===== src/rtl/pipe_pkg.sv =====
// Shared types and default widths for the elastic pipeline stage.
package pipe_pkg;

  localparam int unsigned PIPE_DATA_W = 32;
  localparam int unsigned PIPE_CTRL_W = 2;

  typedef enum logic [1:0] {
    EMPTY,
    ONE,
    TWO
  } pipe_state_e;

endpackage


===== src/rtl/pipe_slot.sv =====
// One entry of the pipeline stage: valid + data + ctrl with load/clear.
// Control bits are zeroed on clear so an invalid slot never carries live ctrl.
module pipe_slot
  import pipe_pkg::*;
#(
  parameter int unsigned DATA_W = PIPE_DATA_W,
  parameter int unsigned CTRL_W = PIPE_CTRL_W
) (
  input  logic              clk,
  input  logic              rst,
  input  logic              clr,
  input  logic              load,
  input  logic [DATA_W-1:0] ld_data,
  input  logic [CTRL_W-1:0] ld_ctrl,
  output logic              valid,
  output logic [DATA_W-1:0] data,
  output logic [CTRL_W-1:0] ctrl
);

  logic              valid_q, valid_d;
  logic [DATA_W-1:0] data_q,  data_d;
  logic [CTRL_W-1:0] ctrl_q,  ctrl_d;

  always_comb begin
    valid_d = valid_q;
    data_d  = data_q;
    ctrl_d  = ctrl_q;
    if (clr) begin
      valid_d = 1'b0;
      ctrl_d  = '0;
    end else if (load) begin
      valid_d = 1'b1;
      data_d  = ld_data;
      ctrl_d  = ld_ctrl;
    end
  end

  always_ff @(posedge clk) begin
    if (!rst) begin
      valid_q <= 1'b0;
      data_q  <= '0;
      ctrl_q  <= '0;
    end else begin
      valid_q <= valid_d;
      data_q  <= data_d;
      ctrl_q  <= ctrl_d;
    end
  end

  assign valid = valid_q;
  assign data  = data_q;
  assign ctrl  = ctrl_q;

endmodule


===== src/rtl/pipe_stage_hs.sv =====
// Elastic valid/ready pipeline stage with 1-entry skid buffer and flush.
// Optional stall counter enabled by defining PIPE_STALL_CNT_EN.
module pipe_stage_hs
  import pipe_pkg::*;
#(
  parameter int unsigned DATA_W = PIPE_DATA_W,
  parameter int unsigned CTRL_W = PIPE_CTRL_W
`ifdef PIPE_STALL_CNT_EN
  ,
  parameter int unsigned CNT_W  = 16
`endif
) (
  input  logic              clk,
  input  logic              rst,
  input  logic              flush,
  input  logic              in_valid,
  output logic              in_ready,
  input  logic [DATA_W-1:0] in_data,
  input  logic [CTRL_W-1:0] in_ctrl,
  output logic              out_valid,
  input  logic              out_ready,
  output logic [DATA_W-1:0] out_data,
  output logic [CTRL_W-1:0] out_ctrl
`ifdef PIPE_STALL_CNT_EN
  ,
  output logic [CNT_W-1:0]  stall_cnt
`endif
);

  pipe_state_e state_q, state_d;

  logic              main_load, main_clr, main_from_skid;
  logic              skid_load, skid_clr;
  logic              skid_valid;
  logic [DATA_W-1:0] skid_data, main_ld_data;
  logic [CTRL_W-1:0] skid_ctrl, main_ld_ctrl;
  logic              in_xfer, out_xfer;

  assign in_xfer  = in_valid && in_ready;
  assign out_xfer = out_valid && out_ready;

  always_comb begin
    state_d        = state_q;
    main_load      = 1'b0;
    main_clr       = 1'b0;
    main_from_skid = 1'b0;
    skid_load      = 1'b0;
    skid_clr       = 1'b0;
    if (flush) begin
      main_clr = 1'b1;
      skid_clr = 1'b1;
      state_d  = EMPTY;
    end else begin
      unique case (state_q)
        EMPTY: begin
          if (in_xfer) begin
            main_load = 1'b1;
            state_d   = ONE;
          end
        end
        ONE: begin
          if (in_xfer && out_xfer) begin
            main_load = 1'b1;
          end else if (in_xfer) begin
            skid_load = 1'b1;
            state_d   = TWO;
          end else if (out_xfer) begin
            main_clr = 1'b1;
            state_d  = EMPTY;
          end
        end
        TWO: begin
          // in_ready is low here, so only the drain path is possible
          if (out_xfer) begin
            main_load      = 1'b1;
            main_from_skid = 1'b1;
            skid_clr       = 1'b1;
            state_d        = ONE;
          end
        end
        default: state_d = EMPTY;
      endcase
    end
  end

  always_ff @(posedge clk) begin
    if (!rst) state_q <= EMPTY;
    else      state_q <= state_d;
  end

  assign main_ld_data = main_from_skid ? skid_data : in_data;
  assign main_ld_ctrl = main_from_skid ? skid_ctrl : in_ctrl;

  pipe_slot #(.DATA_W(DATA_W), .CTRL_W(CTRL_W)) u_main (
    .clk     (clk),
    .rst     (rst),
    .clr     (main_clr),
    .load    (main_load),
    .ld_data (main_ld_data),
    .ld_ctrl (main_ld_ctrl),
    .valid   (out_valid),
    .data    (out_data),
    .ctrl    (out_ctrl)
  );

  pipe_slot #(.DATA_W(DATA_W), .CTRL_W(CTRL_W)) u_skid (
    .clk     (clk),
    .rst     (rst),
    .clr     (skid_clr),
    .load    (skid_load),
    .ld_data (in_data),
    .ld_ctrl (in_ctrl),
    .valid   (skid_valid),
    .data    (skid_data),
    .ctrl    (skid_ctrl)
  );

  assign in_ready = !skid_valid;

`ifdef PIPE_STALL_CNT_EN
  logic [CNT_W-1:0] stall_q, stall_d;

  always_comb begin
    stall_d = stall_q;
    if (out_valid && !out_ready && (stall_q != '1)) stall_d = stall_q + 1'b1;
  end

  // cleared by reset only; flush deliberately leaves the count intact
  always_ff @(posedge clk) begin
    if (!rst) stall_q <= '0;
    else      stall_q <= stall_d;
  end

  assign stall_cnt = stall_q;
`endif

endmodule


===== config.mk =====
export PLATFORM = ihp-sg13g2
export DESIGN_NAME = pipe_stage_hs
export DESIGN_NICKNAME = d
export VERILOG_FILES = /design/src/rtl/pipe_pkg.sv /design/src/rtl/pipe_slot.sv /design/src/rtl/pipe_stage_hs.sv
export SDC_FILE = /design/constraint.sdc
export NUM_CORES = 1
export LEC_CHECK = 0
export BUFFER_PORTS_ARGS = -buffer_cell sg13g2_buf_2
export CAP_MARGIN = 20
export CELL_PAD_IN_SITES_DETAIL_PLACEMENT = 0
export CELL_PAD_IN_SITES_GLOBAL_PLACEMENT = 1
export CORE_MARGIN = 20
export CORE_UTILIZATION = 48
export DETAILED_ROUTE_END_ITERATION = 10
export GPL_ROUTABILITY_DRIVEN = 0
export PLACE_DENSITY = 0.84
export SLEW_MARGIN = 10
export SYNTH_ARGS = -nofsm -noshare
export SYNTH_HDL_FRONTEND = slang
export SYNTH_SLANG_ARGS = --single-unit

===== constraint.sdc =====
create_clock -name clk -period 2.35 [get_ports clk]
set_clock_uncertainty 0.05 [all_clocks]
set_input_delay 0.47 -clock clk [delete_from_list [all_inputs] [get_ports clk]]
set_output_delay 0.47 -clock clk [all_outputs]
set_load 0.1 [all_outputs]

===== ihp-sg13g2_excerpts/config.mk =====
# Some lines of ihp-sg13g2/config.mk
# A value set with ?= is a default, which the design's own settings replace.
export DONT_USE_CELLS += \
sg13g2_lgcp_1 \
sg13g2_sighold \
sg13g2_slgcp_1 \
sg13g2_dfrbp_2
export IO_PLACER_V ?= Metal2
export IO_PLACER_H ?= Metal3
export MIN_ROUTING_LAYER    ?= Metal2
export MAX_ROUTING_LAYER    ?= Metal5

===== ihp-sg13g2_excerpts/tech.lef =====
# Some lines of ihp-sg13g2/lef/sg13g2_tech.lef
LAYER Metal2
  TYPE ROUTING ;
  DIRECTION VERTICAL ;
  PITCH 0.48 ;
  WIDTH 0.20 ;
END Metal2
LAYER Metal3
  TYPE ROUTING ;
  DIRECTION HORIZONTAL ;
  PITCH 0.42 ;
  WIDTH 0.20 ;
END Metal3
LAYER Metal4
  TYPE ROUTING ;
  DIRECTION VERTICAL ;
  PITCH 0.48 ;
  WIDTH 0.20 ;
END Metal4
LAYER Metal5
  TYPE ROUTING ;
  DIRECTION HORIZONTAL ;
  PITCH 0.42 ;
  WIDTH 0.20 ;
END Metal5
# Some lines of ihp-sg13g2/lef/sg13g2_stdcell.lef
SITE CoreSite
  CLASS CORE ;
  SIZE 0.48 BY 3.78 ;
END CoreSite

===== ihp-sg13g2_excerpts/setRC.tcl =====
# Some lines of ihp-sg13g2/setRC.tcl
# Resistance in kohm and capacitance in pF, per um of wire. Final timing uses extracted values instead.
set_layer_rc -layer Metal2 -resistance 2.53519E-03 -capacitance 1.69121E-04
set_layer_rc -layer Metal3 -resistance 1.54329E-03 -capacitance 1.82832E-04
set_layer_rc -layer Metal4 -resistance 6.31424E-04 -capacitance 1.66454E-04
set_layer_rc -layer Metal5 -resistance 6.84051E-04 -capacitance 8.57431E-05
set_wire_rc -signal -resistance 2.07259E-03 -capacitance 1.73072E-04
set_wire_rc -clock -resistance 2.48603E-03 -capacitance 1.44812E-04

===== ihp-sg13g2_excerpts/cells.lib =====
/* Excerpt of the cell library that the flow read, with its values unchanged. Cells: for some kinds
   of gate, the type with the most total area after synthesis of the first run. It also covers part
   of the worst setup path after layout of the first run. Some of that path's arcs have their delay
   table, with only the index points near the path's slews and loads. Further tables are examples,
   with their first few index points only. Other cells, attributes and tables are omitted. */
/* ihp-sg13g2/lib/sg13g2_stdcell_typ_1p20V_25C.lib */
library (sg13g2_stdcell_typ_1p20V_25C) {
  delay_model : table_lookup;
  capacitive_load_unit (1,pf);
  leakage_power_unit : "1pW";
  time_unit : "1ns";
  voltage_unit : "1V";
  nom_temperature : 25;
  nom_voltage : 1.2;
  operating_conditions (sg13g2_stdcell_typ_1p20V_25C) {
    process : 1;
    temperature : 25;
    voltage : 1.2;
  }
  lu_table_template (TIMING_DELAY_7x7ds1) {
    variable_1 : input_net_transition;
    variable_2 : total_output_net_capacitance;
  }
  power_lut_template (passive_POWER_7x1ds1) {
    variable_1 : input_transition_time;
  }
  cell (sg13g2_a21oi_1) {
    area : 9.072;
    cell_leakage_power : 114.477;
    pin (Y) {
      direction : "output";
      function : "!((A1*A2)+B1)";
      max_capacitance : 0.3;
    }
    pin (A1) {
      direction : "input";
      capacitance : 0.00301392;
      rise_capacitance : 0.00298592;
      fall_capacitance : 0.00304192;
    }
    pin (A2) {
      direction : "input";
      capacitance : 0.00304949;
      rise_capacitance : 0.00309582;
      fall_capacitance : 0.00300316;
    }
    pin (B1) {
      direction : "input";
      capacitance : 0.00287829;
      rise_capacitance : 0.0029488;
      fall_capacitance : 0.00280779;
    }
  }
  cell (sg13g2_and2_1) {
    area : 9.072;
    cell_leakage_power : 137.61;
    pin (X) {
      direction : "output";
      function : "(A*B)";
      max_capacitance : 0.3;
    }
    pin (A) {
      direction : "input";
      capacitance : 0.00254256;
      rise_capacitance : 0.00254437;
      fall_capacitance : 0.00254074;
    }
    pin (B) {
      direction : "input";
      capacitance : 0.00253612;
      rise_capacitance : 0.0025895;
      fall_capacitance : 0.00248274;
    }
  }
  cell (sg13g2_buf_1) {
    area : 7.2576;
    pin (X) {
      direction : "output";
      function : "A";
      max_capacitance : 0.3;
      timing () {
        related_pin : "A";
        timing_sense : positive_unate;
        timing_type : combinational;
        cell_rise (TIMING_DELAY_7x7ds1) {
          index_1 ("0.174, 0.3294");
          index_2 ("0.039, 0.0648, 0.108");
          values ( \
            "0.214343, 0.286279, 0.406452", \
            "0.246186, 0.317797, 0.437829" \
          );
        }
      }
    }
    pin (A) {
      direction : "input";
      capacitance : 0.00226339;
      rise_capacitance : 0.00229273;
      fall_capacitance : 0.00223405;
    }
  }
  cell (sg13g2_dfrbpq_1) {
    area : 48.9888;
    cell_leakage_power : 510.516;
    pin (Q) {
      direction : "output";
      function : "IQ";
      max_capacitance : 0.3;
      timing () {
        related_pin : "CLK";
        timing_sense : non_unate;
        timing_type : rising_edge;
        cell_fall (TIMING_DELAY_7x7ds1) {
          index_1 ("0.0186, 0.0966");
          index_2 ("0.001, 0.0234");
          values ( \
            "0.154285, 0.209118", \
            "0.191894, 0.246853" \
          );
        }
      }
    }
    pin (CLK) {
      direction : "input";
      capacitance : 0.00276968;
      rise_capacitance : 0.00296935;
      fall_capacitance : 0.00253673;
      internal_power () {
        rise_power (passive_POWER_7x1ds1) {
          index_1 ("0.0186, 0.0966, 0.174");
          values ( \
            "0.0110468, 0.0106605, 0.0106869" \
          );
        }
      }
    }
    pin (D) {
      direction : "input";
      capacitance : 0.00141962;
      rise_capacitance : 0.00140953;
      fall_capacitance : 0.00142972;
    }
    pin (RESET_B) {
      direction : "input";
      capacitance : 0.00508666;
      rise_capacitance : 0.00509659;
      fall_capacitance : 0.00507838;
    }
    ff (IQ,IQN) {
      clear : "RESET_B'";
      clocked_on : "CLK";
      next_state : "D";
    }
  }
  cell (sg13g2_mux2_1) {
    area : 18.144;
    cell_leakage_power : 246.339;
    pin (X) {
      direction : "output";
      function : "(!S*A0)+(S*A1)";
      max_capacitance : 0.3;
    }
    pin (A0) {
      direction : "input";
      capacitance : 0.00278055;
      rise_capacitance : 0.00282301;
      fall_capacitance : 0.00273808;
    }
    pin (A1) {
      direction : "input";
      capacitance : 0.00288461;
      rise_capacitance : 0.0029269;
      fall_capacitance : 0.00284232;
    }
    pin (S) {
      direction : "input";
      capacitance : 0.00505031;
      rise_capacitance : 0.00509659;
      fall_capacitance : 0.00500403;
    }
  }
  cell (sg13g2_nand2b_2) {
    area : 14.5152;
    pin (Y) {
      direction : "output";
      function : "!(!A_N*B)";
      max_capacitance : 0.6;
      timing () {
        related_pin : "A_N";
        timing_sense : positive_unate;
        timing_type : combinational;
        cell_fall (TIMING_DELAY_7x7ds1) {
          index_1 ("0.0186, 0.0966");
          index_2 ("0.001, 0.0468");
          values ( \
            "0.0842136, 0.188233", \
            "0.122387, 0.226631" \
          );
        }
      }
    }
    pin (A_N) {
      direction : "input";
      capacitance : 0.00219968;
      rise_capacitance : 0.00223209;
      fall_capacitance : 0.00216728;
    }
    pin (B) {
      direction : "input";
      capacitance : 0.00561566;
      rise_capacitance : 0.00570838;
      fall_capacitance : 0.00552294;
    }
  }
  cell (sg13g2_nor3_2) {
    area : 16.3296;
    pin (Y) {
      direction : "output";
      function : "!(A+B+C)";
      max_capacitance : 0.6;
      timing () {
        related_pin : "B";
        timing_sense : negative_unate;
        timing_type : combinational;
        cell_rise (TIMING_DELAY_7x7ds1) {
          index_1 ("0.0186, 0.0966");
          index_2 ("0.0468, 0.078");
          values ( \
            "0.269395, 0.406645", \
            "0.298488, 0.43628" \
          );
        }
      }
    }
    pin (A) {
      direction : "input";
      capacitance : 0.00575969;
      rise_capacitance : 0.00569391;
      fall_capacitance : 0.00582547;
    }
    pin (B) {
      direction : "input";
      capacitance : 0.0057518;
      rise_capacitance : 0.00575015;
      fall_capacitance : 0.00575344;
    }
    pin (C) {
      direction : "input";
      capacitance : 0.00557185;
      rise_capacitance : 0.00574315;
      fall_capacitance : 0.00540054;
    }
  }
  cell (sg13g2_o21ai_1) {
    area : 9.072;
    cell_leakage_power : 126.64;
    pin (Y) {
      direction : "output";
      function : "!((A1+A2)*B1)";
      max_capacitance : 0.3;
    }
    pin (A1) {
      direction : "input";
      capacitance : 0.00337155;
      rise_capacitance : 0.00346418;
      fall_capacitance : 0.00327892;
    }
    pin (A2) {
      direction : "input";
      capacitance : 0.0033406;
      rise_capacitance : 0.00352754;
      fall_capacitance : 0.00315366;
    }
    pin (B1) {
      direction : "input";
      capacitance : 0.00320963;
      rise_capacitance : 0.00329962;
      fall_capacitance : 0.00311964;
    }
  }
}

* The excerpt's cells in the synthesized netlist of the first run
** Cells by type
- dfrbpq_1 :: count 72, area 3527.2 µm²
- mux2_1 :: count 36, area 653.2 µm²
- a21oi_1 :: count 68, area 616.9 µm²
- o21ai_1 :: count 36, area 326.6 µm²
- and2_1 :: count 35, area 317.5 µm²
- buf_1 :: count 11, area 79.8 µm²
- nor3_2 :: count 1, area 16.3 µm²
- nand2b_2 :: count 1, area 14.5 µm²
- other types (15) :: count 73, area 738.5 µm²
- all cells :: count 333, area 6290.5 µm²

* Cell delays on the worst setup path of the routed design of the first run
Extracted parasitics: loads include the wires, and delays are computed at the effective capacitance, not at the whole load.
** Launch
- Path kind :: register to register
- Clock arrival at the launching flip-flop :: 0.3271 ns
** Arcs
- dfrbpq_1 :: arc CLK to Q, edge in and out rise to fall, input wire delay 0.0000 ns, slew at the input 0.0325 ns, load capacitance 0.0146 pF, cell delay 0.1943 ns, arrival at the output 0.5214 ns
- nand2b_2 :: arc A_N to Y, edge in and out fall to fall, input wire delay 0.0002 ns, slew at the input 0.0530 ns, load capacitance 0.0259 pF, cell delay 0.1573 ns, arrival at the output 0.6789 ns
- nand2b_1 :: arc A_N to Y, edge in and out fall to fall, input wire delay 0.0005 ns, slew at the input 0.0884 ns, load capacitance 0.0107 pF, cell delay 0.1331 ns, arrival at the output 0.8125 ns
- nor3_2 :: arc B to Y, edge in and out fall to rise, input wire delay 0.0001 ns, slew at the input 0.0785 ns, load capacitance 0.0477 pF, cell delay 0.2949 ns, arrival at the output 1.1075 ns
- buf_1 :: arc A to X, edge in and out rise to rise, input wire delay 0.0013 ns, slew at the input 0.3213 ns, load capacitance 0.0535 pF, cell delay 0.2844 ns, arrival at the output 1.3932 ns
- mux2_1 :: arc S to X, edge in and out rise to fall, input wire delay 0.0007 ns, slew at the input 0.2229 ns, load capacitance 0.0058 pF, cell delay 0.2168 ns, arrival at the output 1.6107 ns
- and2_1 :: arc B to X, edge in and out fall to fall, input wire delay 0.0001 ns, slew at the input 0.0417 ns, load capacitance 0.0042 pF, cell delay 0.0803 ns, arrival at the output 1.6911 ns
** At the end point
- Arrival time :: 1.6912 ns
- Required time :: 2.5158 ns
- Slack :: 0.8246 ns

==> results.yml, run 1 <==
status:
  status: "finished, violations left"
  violations: "max-fanout violations"
synthesis:
  synth_seq_area_share_pct: 56.1
  synth-simple-area-share_pct: 12.7
  synthDominantCellAreaShare_pct: 56.1
  ys.warnings.count: 1
  ys_ff_latch: 72
  syn_inst: 333
  syn_area_um2: 6290
  synth_cell_types: 23
  post_synth_xor_area_fraction_pct: 0
  ys_top_cells_by_area: "dfrbpq_1, mux2_1, a21oi_1"
  syn_avg_cell_area_um2: 18.9
  synth-compound-area-share_pct: 15.7
  synth_comb_area_leader: "compound AO/OA/AOI/OAI gates"
  yosys.area.top_type: "dfrbpq_1"
  synthMuxAreaShare_pct: 10.4
drt:
  wl_metal2_um: 6420
  detail-route-antenna-nets: 0
  viasPerCell: 5.13
  vias: 2643
  drt-initial-drc-count: 88
  dr_wl_metal3_um: 4900
  route.metal4.wl_um: 62
  wire_per_inst_um: 22.1
  topRoutingLayerUsed: "Metal4"
  first_pass_iters: 4
  wl_um: 11400
  post-route-drc-count: 0
floorplan:
  start_util_pct: 50.2
  well_tap_count: 0
  dieArea_um2: 23900
  dieWidth_um: 154
  die_h_um: 154
  io_pins: 75
  core-area_um2: 12500
  num_rows: 29
setup_path:
  ff2ff_setup_slack_ns: 0.82
  crit_type: "flip-flop to flip-flop"
  start_kind: "flip-flop"
  worstReg2RegStart: "u_skid.valid"
  required_ns: 2.52
  cp_data_arrival_time_ns: 1.69
  endpoint: "u_skid.data[20]"
  worstPathMaxFanout: 8
  timing.rr.end: "u_skid.data[20]"
  endpoint_kind: "flip-flop"
  rr_worst_depth: 6
  critPathLaunch: "u_skid.valid"
cts:
  clockRootBuffer: "buf_4"
  clk_pin_slew_worst_paths_ns: 0.03
  h-tree-depth: 4
  cts_tree: "done"
  cts_buffers: 17
  ctsResizeCount: 0
  clock_latency_ns: 0.33
  cts_hold_buffers: 0
  clock-sinks: 72
  postCtsSetupBuffers: 0
  cts_buffer_depth: 2
power_and_ir_drop:
  pwr-share-seq_pct: 59.8
  p_comb_share_pct: 10.6
  pwr-share-clk_pct: 29.5
  peakVddDrop_v: 0.00328
  switching_share_pct: 19.8
  intPower_uw: 2320
  p_sw_uw: 572
  cellPowerDensity_nw_per_um2: 366
  p_leak_uw: 0.324
global_route:
  grt_start_max_net_pins: 17
  grt_pass1_wl_um: 18000
  grt-ovfl-total: 0
  first_global_vias: 2858
  antenna_found_initial: 0
  gr-usage-all-layers_pct: 6.79
timing:
  setup_viol: 0
  min_period_ns: 1.53
  worst_slew_pin_slew_ns: 0.321
  fin_crit_sh_pct: 64.9
  relSlewSlack_pct: 87.2
  fin_tns_setup_ns: 0
  drv_fanout: 1
  slew_viol_final: 0
  fmax_mhz: 656
  grt_setup_unrepaired: "no"
  layout_setup_ws_ns: 0.825
  finalHoldViolations: 0
layout:
  layout_common_cells: "buf_2, dfrbpq_1, tiehi"
  syn_to_final_growth_pct: 25.8
  fin_nets: 548
  final_util_pct: 63.2
  drive_above_1_share_pct: 19.0
  final_common_cell: "buf_2"
  nFillCells: 675
  antenna_cells: 0
hold_path:
  hold_class: "flip-flop to flip-flop"
job:
  cap_viol_max_count: 0
place:
  hpwl_um: 8870
  port_buffers: 74
  place_ws_ns: 0.535
-- sequential cells by signal, indices dropped and copies added (netlist names) --
signal / count
u_main.data: 32
u_skid.data: 32
state_q: 2
u_main.ctrl: 2
u_skid.ctrl: 2
u_main.valid: 1
u_skid.valid: 1
-- synthesized netlist by cell type --
cell / count
a21oi_1: 68
and2_1: 35
dfrbpq_1: 72
buf_4: 2
nand3_1: 2
nand2_1: 2
nor2_2: 1
nor3_1: 2
tiehi: 1
a221oi_1: 2
nor2_1: 2
nor3_2: 1
nor2b_1: 34
nand3b_1: 1
nand2b_1: 6
buf_8: 5
o21ai_1: 36
nand2b_2: 1
buf_2: 7
inv_1: 5
a21o_1: 1
mux2_1: 36
buf_1: 11
-- routing by layer --
metal | GRT usage (%) | up-vias
Metal5 | 0 | -
Metal4 | 0 | 0
Metal1 | - | 1493
Metal2 | 17.3 | 1127
Metal3 | 10.6 | 23
-- worst min path at each step --
stage | from | end | slack (ns) | depth (start not counted)
global placement | u_main.ctrl[0] | u_main.ctrl[0] | 0.24 | 2
detailed placement | u_main.ctrl[0] | u_main.ctrl[0] | 0.25 | 2
finish | u_main.ctrl[0] | u_main.ctrl[0] | 0.25 | 2
global route | rst | u_main.data[6] | 0.27 | 3
CTS | u_main.ctrl[0] | u_main.ctrl[0] | 0.26 | 2
floorplan | u_skid.data[0] | u_main.data[0] | 0.26 | 2
-- critical path: stages (launching register included) --
cell	delay [ns]
dfrbpq_1	0.19
nand2b_2	0.16
nand2b_1	0.13
nor3_2	0.29
buf_1	0.28
mux2_1	0.22
and2_1	0.08
-- logic make-up (layout without fill, tap and decap cells) --
group,after synthesis,in the layout
flip-flops,72,72
other,1,72
AND/OR/NAND/NOR,87,87
buffers and inverters,30,141
multiplexers,36,36
AO/OA/AOI/OAI,107,107
-- area by class of cell --
cell class,instances,area (µm²),area share [%]
Clock buffer,17,392,4.95
Inverter,5,27.2,0.344
Timing Repair Buffer,111,962,12.2
Clock inverter,8,43.5,0.550
Tie cell,72,523,6.60
Sequential cell,72,3530,44.6
Multi-Input combinational cell,230,2440,30.8
-- stage by stage --
stage,total power (µW),cells,cell area (µm²),hold WS [ns]
after floorplan,1980,404,6810,0.258
after global placement,2050,490,7480,0.243
after detailed placement,2060,490,7480,0.248
after CTS,2910,515,7910,0.258
after global routing,2990,515,7910,0.267
final,2900,515,7910,0.253
-- power groups by stage --
| stage | Sequential (µW) | Combinational (µW) | Clock, µW |
|---|---|---|---|
| after floorplan | 1880 | 98.1 | 0 |
| after global placement | 1750 | 305 | 0 |
| after detailed placement | 1750 | 307 | 0 |
| after CTS | 1730 | 309 | 872 |
| after global routing | 1740 | 332 | 923 |
| final | 1730 | 308 | 856 |
(Power assumes the default switching activity.)
==> run 2: changes to the inputs <==
--- a/config.mk
+++ b/config.mk
@@ -5,15 +5,16 @@
 export SDC_FILE = /design/constraint.sdc
 export NUM_CORES = 1
 export LEC_CHECK = 0
+export ABC_AREA = 1
 export BUFFER_PORTS_ARGS = -buffer_cell sg13g2_buf_2
 export CAP_MARGIN = 20
 export CELL_PAD_IN_SITES_DETAIL_PLACEMENT = 0
 export CELL_PAD_IN_SITES_GLOBAL_PLACEMENT = 1
 export CORE_MARGIN = 20
-export CORE_UTILIZATION = 48
+export CORE_UTILIZATION = 44
 export DETAILED_ROUTE_END_ITERATION = 10
 export GPL_ROUTABILITY_DRIVEN = 0
-export PLACE_DENSITY = 0.84
+export PLACE_DENSITY = 0.78
 export SLEW_MARGIN = 10
 export SYNTH_ARGS = -nofsm -noshare
 export SYNTH_HDL_FRONTEND = slang
==> constraint.sdc (replaced) <==
create_clock -name clk -period 1.6 [get_ports clk]
set_clock_uncertainty 0.05 [all_clocks]
set_input_delay 0.32 -clock clk [delete_from_list [all_inputs] [get_ports clk]]
set_output_delay 0.32 -clock clk [all_outputs]
set_load 0.1 [all_outputs]
==> run 2 against run 1 <==
  * The flow still finishes with violations (max-fanout violations)
  * Core utilization is 8.7 points lower
  * Maximum frequency is 18% higher
  * Cell count is 46% higher
  * Worst hold slack worse by 0.15 ns
  * Setup slack worse by 0.51 ns
  * Critical path depth is 2 higher
  * First-iteration DRC count is 8.0% higher
  * Sequential power is 48% higher
  * Combinational power is 80% higher
  * Count of clock-buffer cells in the layout stayed put
==> results.yml, run 2 <==
synthesis:
  yosysMostFrequentCell: "nand2_1"
  synth-compound-area-share_pct: 0.772
  synth_comb_area_leader: "simple AND/OR/NAND/NOR gates"
  syn_inst: 555
  synth_seq_area_share_pct: 45.5
  synth.top_cells.by_count: "nand2_1, nor2_1, dfrbpq_1"
  syn_area_um2: 7760
  synth-simple-area-share_pct: 42.5
  synthMuxAreaShare_pct: 0
  yosys.area.top_type: "dfrbpq_1"
  ys_ff_latch: 72
  synthDominantCellAreaShare_pct: 45.5
  synth_cell_types: 23
  ys.flop_type: "dfrbpq_1"
  post_synth_xor_area_fraction_pct: 0
  ys.warnings.count: 1
  ys_top_cells_by_area: "dfrbpq_1, nand2_1, nor2_1"
  syn_avg_cell_area_um2: 14.0
job:
  cap_viol_max_count: 0
floorplan:
  num_rows: 34
  core-area_um2: 17000
  well_tap_count: 0
  dieArea_um2: 29800
  io_pins: 75
  start_util_pct: 45.6
  dieWidth_um: 173
  die_h_um: 173
setup_path:
  start_kind: "flip-flop"
  worstPathMaxFanout: 8
  crit_type: "flip-flop to flip-flop"
  required_ns: 1.76
  endpoint_kind: "flip-flop"
  worstReg2RegStart: "u_skid.valid"
  cp_data_arrival_time_ns: 1.45
  timing.rr.end: "u_skid.data[8]"
  rr_worst_depth: 8
  ff2ff_setup_slack_ns: 0.31
timing:
  relSlewSlack_pct: 90.1
  fin_tns_setup_ns: 0
  fmax_mhz: 776
  fin_crit_sh_pct: 80.6
  grt_setup_unrepaired: "no"
  finalHoldViolations: 0
  drv_fanout: 1
  worst_slew_pin_slew_ns: 0.249
  slew_viol_final: 0
  setup_viol: 0
  min_period_ns: 1.29
status:
  violations: "max-fanout violations"
  status: "finished, violations left"
layout:
  layout_common_cells: "nand2_1, nor2_1, buf_2"
  final_common_cell: "nand2_1"
  drive_above_1_share_pct: 17.8
  fin_nets: 785
  syn_to_final_growth_pct: 19.6
  antenna_cells: 0
hold_path:
  whs_path_depth: 2
  hold_end: "state_q[1]"
  hold_class: "input pin to flip-flop"
  min_from: "out_ready"
cts:
  cts_tree: "done"
  clock_latency_ns: 0.33
  h-tree-depth: 4
  clock-sinks: 72
  clockRootBuffer: "buf_4"
  cts_buffer_depth: 2
  clk_pin_slew_worst_paths_ns: 0.03
  ctsResizeCount: 0
  cts_hold_buffers: 0
  postCtsSetupBuffers: 0
  cts_buffers: 17
drt:
  route.metal4.wl_um: 105
  post-route-drc-count: 0
  dr_wl_metal3_um: 7090
  wire_per_inst_um: 20.1
  vias: 3693
  detail-route-antenna-nets: 0
  viasPerCell: 4.91
  wl_um: 15100
  first_pass_iters: 4
  drt-initial-drc-count: 95
  wl_metal2_um: 7900
global_route:
  grt_start_max_net_pins: 17
  grt_pass1_wl_um: 24200
  grtUsagemetal4_pct: 0
  antenna_found_initial: 0
  busiest_layer: "Metal2"
  first_global_vias: 3980
  grt-ovfl-total: 0
  grtUsagemetal2_pct: 16.8
  gr-usage-all-layers_pct: 7.18
  use_metal3_pct: 12.4
power_and_ir_drop:
  peakVddDrop_v: 0.0152
  p_leak_uw: 0.507
  p_total_uw: 4400
  cellPowerDensity_nw_per_um2: 475
place:
  hpwl_um: 11900
  port_buffers: 74
[run 2: cell count changes after synthesis, sizes merged, moves of 32 or more]
cell    previous run  this run
a21oi             68         5
and2              35         1
inv                5        43
mux2              36         0
nand2              2       142
nand3              2        69
nand3b             1        34
nor2               3       142
nor2b             34         2
o21ai             36         0
[run 2: final cells by class]
type	count	area, µm²
tie	72	523
multi-input combinational	398	3360
inverter	43	243
clock inverter	8	43.5
sequential	72	3530
clock buffer	17	392
fill	1075	7750
timing repair buffer	142	1190
[run 2: per-layer routing]
metal	vias up	share of wire [%]
Metal1	2092	-
Metal2	1575	52
Metal3	26	47
Metal4	0	0.70
Metal5	-	0
[run 2: critical path, stage by stage, from the launching register on]
cell and delay [ns]:
dfrbpq_1 0.21, nor3_2 0.15, nand2_2 0.10, inv_4 0.06, buf_1 0.16, buf_1 0.21
nand3b_1 0.13, nand2_1 0.06, nor2_1 0.04
[run 2: worst max-delay path by stage]
| stage | start | to | slack, ns |
|---|---|---|---|
| 2_1_floorplan | u_main.valid | u_main.data[10] | 0.19 |
| 3_3_place_gp | out_ready | u_main.data[24] | 0.17 |
| 3_5_place_dp | in_valid | u_skid.data[8] | 0.14 |
| 4_1_cts | state_q[1] | u_skid.data[8] | 0.31 |
| 5_1_grt | u_main.valid | u_skid.data[8] | 0.18 |
| 6_report | u_skid.valid | u_skid.data[8] | 0.31 |
[run 2: per-stage QoR]
stage	util, %	instances	setup WS, ns	area (µm²)	hold slack, ns
floorplan	-	626	0.194	8270	0.236
global placement	51.9	727	0.174	8840	0.247
detailed placement	51.9	727	0.140	8840	0.249
CTS	54.5	752	0.308	9270	0.0912
global route	54.5	752	0.184	9270	0.0749
finish	54.5	752	0.311	9270	0.106
[run 2: kinds of logic after synthesis]
family | after synthesis
buffers and inverters | 84
other | 1
flip-flops | 72
AND/OR/NAND/NOR | 392
AO/OA/AOI/OAI | 6
[run 2: power breakdown]
group | switching, µW | total [µW] | internal [µW]
Clock | 521 | 1290 | 768
Sequential | 25.7 | 2560 | 2530
Combinational | 401 | 554 | 153
==> run 3: changes to the inputs <==
--- a/config.mk
+++ b/config.mk
@@ -5,16 +5,16 @@
 export SDC_FILE = /design/constraint.sdc
 export NUM_CORES = 1
 export LEC_CHECK = 0
-export ABC_AREA = 1
+export ABC_AREA = 0
 export BUFFER_PORTS_ARGS = -buffer_cell sg13g2_buf_2
 export CAP_MARGIN = 20
 export CELL_PAD_IN_SITES_DETAIL_PLACEMENT = 0
 export CELL_PAD_IN_SITES_GLOBAL_PLACEMENT = 1
 export CORE_MARGIN = 20
-export CORE_UTILIZATION = 44
+export CORE_UTILIZATION = 45
 export DETAILED_ROUTE_END_ITERATION = 10
 export GPL_ROUTABILITY_DRIVEN = 0
-export PLACE_DENSITY = 0.78
+export PLACE_DENSITY = 0.79
 export SLEW_MARGIN = 10
 export SYNTH_ARGS = -nofsm -noshare
 export SYNTH_HDL_FRONTEND = slang
==> constraint.sdc (replaced) <==
create_clock -name clk -period 1.25 [get_ports clk]
set_clock_uncertainty 0.05 [all_clocks]
set_input_delay 0.25 -clock clk [delete_from_list [all_inputs] [get_ports clk]]
set_output_delay 0.25 -clock clk [all_outputs]
set_load 0.1 [all_outputs]
==> run 3 against run 2 <==
  * The flow still finishes with violations (max-fanout violations)
  * Combinational power increased by 12%
  * Via count decreased by 25%
  * Register-to-register slack got worse by 0.28 ns
  * Die area decreased by 16%
  * Non-clock buffer count decreased by 3
  * Maximum frequency increased by 5.5%
  * Largest power group unchanged
  * Wire length decreased by 21%
  * Clock power increased by 32%
  * Global-route usage decreased by 0.54 points
  * Final area decreased by 7.0%
  * Count of clock-buffer cells in the layout increased by 7
  * Sequential share of layout area increased by 2.9 points
==> results.yml, run 3 (synthesized netlist as in run 1, its figures left out) <==
status:
  status: "finished, violations left"
  violations: "max-fanout violations"
cts:
  clockRootBuffer: "buf_4"
  h-tree-depth: 4
  cts_buffers: 17
  clk_pin_slew_worst_paths_ns: 0.03
  cts_hold_buffers: 0
  cts_buffer_depth: 2
  clock-sinks: 72
  cts_tree: "done"
  clock_latency_ns: 0.33
floorplan:
  die_h_um: 158
  num_rows: 30
  core-area_um2: 13300
  dieArea_um2: 25000
  start_util_pct: 47.2
  well_tap_count: 0
  dieWidth_um: 158
  io_pins: 75
hold_path:
  hold_class: "input pin to flip-flop"
setup_path:
  required_ns: 1.42
  start_kind: "flip-flop"
  crit_type: "flip-flop to flip-flop"
  worstPathMaxFanout: 5
  endpoint_kind: "flip-flop"
  cp_data_arrival_time_ns: 1.39
place:
  place_ws_ns: -0.268
  hpwl_um: 9040
  port_buffers: 74
timing:
  drv_fanout: 1
  finalHoldViolations: 0
  fmax_mhz: 818
  fin_crit_sh_pct: 97.8
  worst_slew_pin_slew_ns: 0.219
  grt_setup_unrepaired: "yes"
  setup_viol: 0
  slew_viol_final: 0
  relSlewSlack_pct: 91.3
  layout_setup_ws_ns: 0.0281
  min_period_ns: 1.22
layout:
  nFillCells: 688
  final_common_cell: "buf_2"
  fin_nets: 576
  final_util_pct: 64.7
  drive_above_1_share_pct: 23.6
  layout_common_cells: "buf_2, tiehi, dfrbpq_1"
  antenna_cells: 0
  syn_to_final_growth_pct: 37.1
drt:
  vias: 2770
  post-route-drc-count: 0
  viasPerCell: 5.04
  wire_per_inst_um: 21.6
  detail-route-antenna-nets: 0
  wl_um: 11900
  drt-initial-drc-count: 109
  first_pass_iters: 4
power_and_ir_drop:
  cellPowerDensity_nw_per_um2: 647
  peakVddDrop_v: 0.0106
  p_leak_uw: 0.353
  p_total_uw: 5580
global_route:
  grt_start_max_net_pins: 17
  first_global_vias: 3063
  antenna_found_initial: 0
  grt-ovfl-total: 0
  gr-usage-all-layers_pct: 6.64
  grt_pass1_wl_um: 18400
job:
  cap_viol_max_count: 0
## run 3: changes by cell type in the layout (fill, tap and decap cells not counted), sizes merged, moves of 38 or more
cell   before  now
nand3      69    2
nor2      142    3
a21oi       5   68
inv        51   13
nand2     142    2
## run 3: cell type report
type	count	area (µm²)	area share, %
multi-input combinational	230	2440	28.3
clock buffer	24	443	5.13
sequential	72	3530	41.0
clock inverter	8	43.5	0.505
timing repair buffer	139	1610	18.7
tie	72	523	6.06
inverter	5	27.2	0.316
## run 3: power breakdown
part	total [µW]	switching, µW	internal (µW)
combinational	621	427	194
clock	1700	657	1050
sequential	3260	30.6	3230
total	5580	1110	4470
## run 3: final timing paths
path | start | end | slack, ns | cells after the start
worst min register to register | u_main.ctrl[0] | u_main.ctrl[0] | 0.26 | 2
worst min-delay path | out_ready | state_q[1] | 0.06 | 2
worst max-delay path | u_skid.valid | u_skid.data[4] | 0.03 | 8
worst max register to register | u_skid.valid | u_skid.data[4] | 0.03 | 8
## run 3: metal layers
layer   track usage, %  routed length [µm]  part of all wire (%)  vias to the layer above
Metal1               -                   -                     -                     1556
Metal2            16.2                6580                    55                     1195
Metal3            10.9                5210                    44                       19
Metal4               0                  71                  0.60                        0
Metal5               0                   0                     0                        -
## run 3: what timing repair did
action                     in CTS  in global routing
setup endpoints to repair      10                 48
resized for setup               5                 12
pin swaps                       1                  3
setup buffers                   3                  6
## run 3: critical path, stage by stage, from the launching register on
cell	delay, ns
dfrbpq_2	0.19
nand2b_2	0.11
nand2b_1	0.11
nor3_2	0.14
buf_2	0.11
buf_8	0.08
buf_1	0.08
mux2_1	0.16
and2_1	0.07
## run 3: per-stage QoR
| stage | instances | setup TNS, ns | hold WS, ns | instance area, µm² |
|---|---|---|---|---|
| after floorplan | 404 | 0 | 0.258 | 6810 |
| after global placement | 509 | 0 | 0.248 | 7870 |
| after detailed placement | 510 | -2.23 | 0.254 | 7880 |
| after CTS | 545 | 0 | 0.0523 | 8410 |
| after global routing | 550 | -0.326 | 0.0387 | 8620 |
| final | 550 | 0 | 0.0577 | 8620 |
